`src/rtl/dmem_resp_if.sv`:
```
// rtl/dmem_resp_if.sv - data-port bundle between the MIPS core and dmem_resp
//
// Purpose: groups the request/response signals of the core's data port.
// Ports (signals):
//   addr     [31:0]  byte address (core -> memory)
//   wrdata   [31:0]  store data   (core -> memory)
//   MemRead          load request, level (core -> memory)
//   MemWrite         store request, level (core -> memory)
//   rddata   [31:0]  registered load data (memory -> core)
//   ready            one-cycle completion pulse (memory -> core)
//   err              access rejected, valid with ready (memory -> core)
//   busy             request held (memory -> core)
interface dmem_resp_if;
  logic [31:0] addr;
  logic [31:0] wrdata;
  logic        MemRead;
  logic        MemWrite;
  logic [31:0] rddata;
  logic        ready;
  logic        err;
  logic        busy;

  modport master (
    output addr, wrdata, MemRead, MemWrite,
    input  rddata, ready, err, busy
  );

  modport slave (
    input  addr, wrdata, MemRead, MemWrite,
    output rddata, ready, err, busy
  );
endinterface

```
`src/rtl/dmem_resp.sv`:
```
// rtl/dmem_resp.sv - wait-state data-memory responder for the MIPS data port
//
// Purpose: answers MemRead/MemWrite requests from a word-organised array
// after WAIT_CYCLES wait states and signals completion with a ready pulse.
// Ports:
//   clock  rising-edge clock
//   reset  asynchronous active-low reset
//   bus    dmem_resp_if.slave: addr/wrdata/MemRead/MemWrite in,
//          rddata/ready/err/busy out
module dmem_resp #(
  parameter int DEPTH_WORDS = 64,
  parameter int WAIT_CYCLES = 2
) (
  input  logic       clock,
  input  logic       reset,
  dmem_resp_if.slave bus
);

  localparam int         IDX_W     = $clog2(DEPTH_WORDS);
  localparam logic [3:0] WAIT_INIT = 4'(WAIT_CYCLES);

  typedef enum logic [1:0] {
    ST_IDLE = 2'd0,
    ST_WAIT = 2'd1,
    ST_RESP = 2'd2
  } state_e;

  state_e      state_q, state_d;
  logic [3:0]  cnt_q, cnt_d;
  logic [31:0] addr_q, addr_d;
  logic [31:0] wrdata_q, wrdata_d;
  logic        rd_q, rd_d;
  logic        wr_q, wr_d;
  logic [31:0] rddata_q, rddata_d;
  logic        err_q, err_d;

  logic [31:0] mcell [0:DEPTH_WORDS-1];

  // Request seen by the access logic. With WAIT_CYCLES=0 the capture edge is
  // also the RESP-entry edge, so the live inputs must be used directly in IDLE.
  logic [31:0]      acc_addr;
  logic [31:0]      acc_wrdata;
  logic             acc_rd;
  logic             acc_wr;
  logic             acc_misaligned;
  logic             acc_out_of_range;
  logic             acc_err;
  logic [IDX_W-1:0] acc_idx;
  logic             enter_resp;
  logic             mem_we;

  assign acc_addr   = (state_q == ST_IDLE) ? bus.addr     : addr_q;
  assign acc_wrdata = (state_q == ST_IDLE) ? bus.wrdata   : wrdata_q;
  assign acc_rd     = (state_q == ST_IDLE) ? bus.MemRead  : rd_q;
  assign acc_wr     = (state_q == ST_IDLE) ? bus.MemWrite : wr_q;
  assign acc_idx    = acc_addr[IDX_W+1:2];

  // Any set bit above the word index means addr >= 4*DEPTH_WORDS.
  assign acc_misaligned   = (acc_addr[1:0] != 2'b00);
  assign acc_out_of_range = (acc_addr[31:IDX_W+2] != '0);
  assign acc_err          = acc_misaligned | acc_out_of_range | (acc_rd & acc_wr);

  // The access happens exactly on the edge that moves the FSM into RESP.
  assign enter_resp = (state_d == ST_RESP) && (state_q != ST_RESP);
  assign mem_we     = enter_resp && acc_wr && !acc_err;

  // State register, capture registers, response registers and storage.
  // Storage sits in the reset process only so that a write is suppressed
  // while reset is held; it is never cleared.
  always_ff @(posedge clock or negedge reset) begin
    if (!reset) begin
      state_q  <= ST_IDLE;
      cnt_q    <= '0;
      addr_q   <= '0;
      wrdata_q <= '0;
      rd_q     <= 1'b0;
      wr_q     <= 1'b0;
      rddata_q <= '0;
      err_q    <= 1'b0;
    end else begin
      state_q  <= state_d;
      cnt_q    <= cnt_d;
      addr_q   <= addr_d;
      wrdata_q <= wrdata_d;
      rd_q     <= rd_d;
      wr_q     <= wr_d;
      rddata_q <= rddata_d;
      err_q    <= err_d;
      if (mem_we) begin
        mcell[acc_idx] <= acc_wrdata;
      end
    end
  end

  // Next-state and capture logic.
  always_comb begin
    state_d  = state_q;
    cnt_d    = cnt_q;
    addr_d   = addr_q;
    wrdata_d = wrdata_q;
    rd_d     = rd_q;
    wr_d     = wr_q;
    unique case (state_q)
      ST_IDLE: begin
        if (bus.MemRead || bus.MemWrite) begin
          addr_d   = bus.addr;
          wrdata_d = bus.wrdata;
          rd_d     = bus.MemRead;
          wr_d     = bus.MemWrite;
          cnt_d    = WAIT_INIT;
          state_d  = (WAIT_CYCLES == 0) ? ST_RESP : ST_WAIT;
        end
      end
      ST_WAIT: begin
        cnt_d = cnt_q - 4'd1;
        if (cnt_q == 4'd1) begin
          state_d = ST_RESP;
        end
      end
      ST_RESP: begin
        cnt_d   = '0;
        state_d = ST_IDLE;
      end
      default: begin
        state_d = ST_IDLE;
      end
    endcase
  end

  // Response data: loaded only on RESP entry; a write leaves rddata alone.
  always_comb begin
    rddata_d = rddata_q;
    if (enter_resp) begin
      if (acc_err) begin
        rddata_d = '0;
      end else if (acc_rd) begin
        rddata_d = mcell[acc_idx];
      end
    end
    err_d = enter_resp && acc_err;
  end

  // Outputs.
  always_comb begin
    bus.ready  = (state_q == ST_RESP);
    bus.busy   = (state_q != ST_IDLE);
    bus.err    = err_q && (state_q == ST_RESP);
    bus.rddata = rddata_q;
  end

endmodule

```
`src/flat_wrapper.sv`:
```
// flat-port wrapper written by rule: the top's interface ports become plain ports
module dmem_resp_flat 
#(
  parameter int DEPTH_WORDS = 64,
  parameter int WAIT_CYCLES = 2
)
  (clock, reset, bus_addr, bus_wrdata, bus_MemRead, bus_MemWrite, bus_rddata, bus_ready, bus_err, bus_busy);
  dmem_resp_if bus_i ();
  input  logic clock;
  input  logic reset;
  input wire logic [$bits(bus_i.addr)-1:0] bus_addr;
  input wire logic [$bits(bus_i.wrdata)-1:0] bus_wrdata;
  input wire logic [$bits(bus_i.MemRead)-1:0] bus_MemRead;
  input wire logic [$bits(bus_i.MemWrite)-1:0] bus_MemWrite;
  output wire logic [$bits(bus_i.rddata)-1:0] bus_rddata;
  output wire logic [$bits(bus_i.ready)-1:0] bus_ready;
  output wire logic [$bits(bus_i.err)-1:0] bus_err;
  output wire logic [$bits(bus_i.busy)-1:0] bus_busy;
  assign bus_i.addr = bus_addr;
  assign bus_i.wrdata = bus_wrdata;
  assign bus_i.MemRead = bus_MemRead;
  assign bus_i.MemWrite = bus_MemWrite;
  assign bus_rddata = bus_i.rddata;
  assign bus_ready = bus_i.ready;
  assign bus_err = bus_i.err;
  assign bus_busy = bus_i.busy;
  dmem_resp #(.DEPTH_WORDS(DEPTH_WORDS), .WAIT_CYCLES(WAIT_CYCLES)) u_core (.clock(clock), .reset(reset), .bus(bus_i));
endmodule
```
`config.mk`:
```
export PLATFORM = ihp-sg13g2
export DESIGN_NAME = dmem_resp_flat
export DESIGN_NICKNAME = d
export VERILOG_FILES = /design/src/rtl/dmem_resp_if.sv /design/src/rtl/dmem_resp.sv /design/src/flat_wrapper.sv
export SDC_FILE = /design/constraint.sdc
export NUM_CORES = 2
export LEC_CHECK = 0
export ABC_AREA = 0
export BUFFER_PORTS_ARGS = -buffer_cell sg13g2_buf_2
export CORE_AREA = 18 18 626 629
export CTS_CLUSTER_DIAMETER = 120
export DETAILED_ROUTE_END_ITERATION = 8
export DIE_AREA = 0 0 644 647
export MAX_ROUTING_LAYER = Metal4
export PLACE_DENSITY = 0.74
export SYNTH_ARGS = -nofsm -noshare
export SYNTH_HDL_FRONTEND = slang
export SYNTH_SLANG_ARGS = --single-unit
```
`constraint.sdc`:
```
create_clock -name clock -period 2.2 [get_ports clock]
set_clock_uncertainty 0.2 [all_clocks]
set_input_delay 0 -clock clock [delete_from_list [all_inputs] [get_ports clock]]
set_output_delay 0 -clock clock [all_outputs]
set_load 0.03 [all_outputs]
```
==> reports/metrics.csv <==
stage,metric,value,unit
worst_setup_path,Crit path max-delay family,simple AND/OR/NAND/NOR gates,
floorplan,# rows,161,
pwr,cell leakage power,9823,nW
global_route,gr ovfl total,0,
run_status,violated checks,"fanout limit, setup timing",
sta,Slew headroom,59.86,%
sta,RSZ-0062 raised after global routing,yes,
worst_setup_path,CP Cell Sequence,"or4_1, nor4_2, nand4_1, a221oi_1, nand4_1, buf_4, nand2b_2, buf_8, buf_16, nand2b_2, buf_8, buf_2, buf_1, o21ai_1",
sta,Worst-Margin Slew,1006,ps
routing,Detail Route Antenna Nets,0,
cts,CTS sink cnt,2153,
cts,"Reg clk slew, reported paths",30,ps
worst_setup_path,WP data arrival,3000,ps
run_status,outcome,"complete, but fails checks",
sta,final worst path period need,2892,ps
yosys,Syn Area/Cell,19.46,um2
routing,drt pass-1 iters,7,
layout,final core utilization,68.77,%
placement,# port buffers,102,
routing,Metal4 WL,85840,um
cts,H-tree depth,6,
layout,most frequent cells in the layout,"o21ai_1 (4210), dfrbpq_1 (2151), tiehi (2048)",
routing,DRT Wirelength,624800,um
layout,area grow syn2layout,30.57,%
worst_setup_path,Worst path max stage delay,340,ps
floorplan,Die Span X,644,um
cts,clock root cell,buf_16,
cts,Clock Path Buffers,4,
global_route,initial antenna violation count,5,
worst_setup_path,critical path data required time,2310,ps
sta,Final setup viols,2118,
cts,Clock Latency Late Sink,480,ps
hold_path,Hold Path Class,flop to flop,
worst_setup_path,crit-path max FO,8,
pwr,Power Total,133.3,mW
floorplan,die area,416700,um2
floorplan,num tapcells,0,
routing,via count,106748,
floorplan,IO Pins,103,
floorplan,Die Height,647,um
sta,count of final hold-check violations,0,
yosys,Synthesis Warnings,1,
routing,DR iter-0 viols,13386,
global_route,global-route wire length before repair,858100,um
flow_run,Max Cap Viol,0,
layout,"most common cell after layout, fill and taps aside",o21ai_1,
pwr,worst vdd ir,22.67,mV
worst_setup_path,WP buf/inv,6,
sta,Final period util,131.5,%
floorplan,core area,369800,um2
worst_setup_path,crit end category,flop,
routing,WL/cell,43.60,um
sta,FMAX,0.3458,GHz
global_route,GRT Overall Usage,24.68,%
worst_setup_path,CP max-delay cell,nand4_1,
yosys,#FFs+latches synth,2153,
placement,Detail Placement HPWL,444100,um
floorplan,Initial Utilization,52.67,%
layout,FILL cells,14948,
routing,DR DRC count,0,
layout,Layout Nets,14346,
global_route,vias in the first global route,98565,
pwr,Pwr Density,524.3,nW/um2
sta,max-fanout violation count,1,
global_route,largest net degree at the start of global routing,17,
sta,final worst setup slack,-692.1,ps
routing,wl on Metal2,270400,um
cts,CTS tree,built,
worst_setup_path,CP Class,flop to flop,
yosys,Synth Cell Area,194800,um2
worst_setup_path,Startpoint Class,flop,
placement,GP Congestion,0.7194,
cts,Inserted Clock Buffers,352,
sta,fin. max-slew vios,0,
routing,vias per inst,7.448,
routing,Metal3 WL,268600,um
yosys,Unique masters post-synth,34,
yosys,Post-Synthesis Cells,10011,
yosys,most used flip-flop cell after synthesis,dfrbpq_1,
layout,share of layout cells above drive strength 1,17.29,%
yosys,sequential share of the synthesized area,54.16,%
[metrics by stage]
stage | TNS, ps | area, um2 | std cells | setup WS (ps) | hold WS, ps
2_1_floorplan | 0 | 209600 | 12058 | 146.1 | -103.0
3_3_place_gp | -821830 | 225500 | 13630 | -542.7 | -2.832
3_5_place_dp | -828730 | 225600 | 13639 | -539.6 | -0.01156
4_1_cts | -661210 | 249900 | 14236 | -420.6 | 8.464
5_1_grt | -1419580 | 254300 | 14330 | -841.2 | 58.15
6_report | -1121090 | 254300 | 14332 | -692.1 | 88.54
[layer usage]
layer	vias to the layer above	GRT usage (%)	share of wire, %
Metal1	44966	-	-
Metal2	51620	42.71	43
Metal3	10162	28.02	43
Metal4	0	2.501	14
Metal5	-	-	0
[cell type report]
cell class	instances	area, um2	area share, %
Tie cell	2048	14860	5.844
Sequential cell	2153	105500	41.47
Antenna cell	6	32.66	0.01284
Timing Repair Buffer	3203	48460	19.06
Inverter	23	137.9	0.05422
Multi-Input combinational cell	6497	67260	26.45
Clock buffer	398	18050	7.099
Clock inverter	4	30.84	0.01213
[cells by family after synthesis]
group / Yosys count / share of synthesized area, %
xor gates and xnor gates: 1 / 0.007453
buffers and inverters: 1360 / 11.41
other: 1 / 0.003727
AOI/OAI and AO/OA: 5064 / 24.44
DFF: 2153 / 54.16
muxes: 664 / 6.186
and+or+nand+nor: 768 / 3.795
[synth_stat cells, types with 3 or more instances]
master	n	area [um2]
nor2_1	16	116.1
nor4_1	21	228.6
buf_2	372	3375
nand3_1	145	1315
nor2b_1	10	90.72
buf_4	133	1931
or2_1	19	172.4
and3_1	13	165.1
and2_1	107	970.7
or4_1	3	43.55
buf_16	166	7530
a21oi_1	80	725.8
and4_1	54	783.8
buf_1	396	2874
dfrbpq_1	2153	105500
o21ai_1	4210	38190
nand2_1	177	1285
nand4_1	80	870.9
mux2_1	664	12050
a21o_1	18	228.6
nand3b_1	4	50.80
a221oi_1	70	1016
a22oi_1	686	7442
nor3_1	13	117.9
nand2b_2	37	537.1
buf_8	270	6369
nand2b_1	66	598.8
inv_1	22	119.8
[flip-flops by register name, summed over array words and instances, names as in the netlist]
| signal | flops |
|---|---|
| u_core.cnt_q | 4 |
| u_core.err_q | 1 |
| u_core.mcell | 2048 |
| u_core.state_q | 2 |
| u_core.rd_q | 1 |
| u_core.wr_q | 1 |
| u_core.addr_q | 32 |
| u_core.wrdata_q | 32 |
| u_core.bus.rddata | 32 |
[repair_timing]
item / 4_1_cts / 5_1_grt
setup buffers: 60 / 106
endpoints found under the hold margin: 1864 / 0
pin swaps: 87 / 113
setup endpoints to repair: 2080 / 2127
resized for setup: 329 / 345
hold buffers: 137 / 0
[worst reg2reg max path: stages (launching register included)]
cell	delay (ps)
dfrbpq_1	200
or4_1	250
nor4_2	140
nand4_1	180
a221oi_1	270
nand4_1	340
buf_4	190
nand2b_2	170
buf_8	120
buf_16	80
nand2b_2	130
buf_8	120
buf_2	100
buf_1	100
o21ai_1	140
[path summary, 6_finish.rpt]
kind                                                        end  slack (ps)                          start  cells after the start
max in group asynchronous       u_core.wrdata_q[16]$_DFFE_PN0P_          40                          reset                      7
min in group asynchronous        u_core.wrdata_q[9]$_DFFE_PN0P_         640                          reset                      4
worst min register to register    u_core.mcell[32][2]$_DFFE_PP_          90  u_core.mcell[32][2]$_DFFE_PP_                      2
worst max register to register   u_core.mcell[18][30]$_DFFE_PP_        -690  u_core.addr_q[24]$_DFFE_PN0P_                     14
worst max-delay path             u_core.mcell[18][30]$_DFFE_PP_        -690  u_core.addr_q[24]$_DFFE_PN0P_                     14
worst min-delay path              u_core.mcell[32][2]$_DFFE_PP_          90  u_core.mcell[32][2]$_DFFE_PP_                      2
[where the power goes]
| part | internal, mW | total (mW) | switching (mW) |
|---|---|---|---|
| Combinational | 14.8 | 39.4 | 24.6 |
| Clock | 26.3 | 39.6 | 13.3 |
| Sequential | 53.9 | 54.3 | 0.381 |
| Total | 95.1 | 133 | 38.3 |
Power figures use the tool's default switching activity.
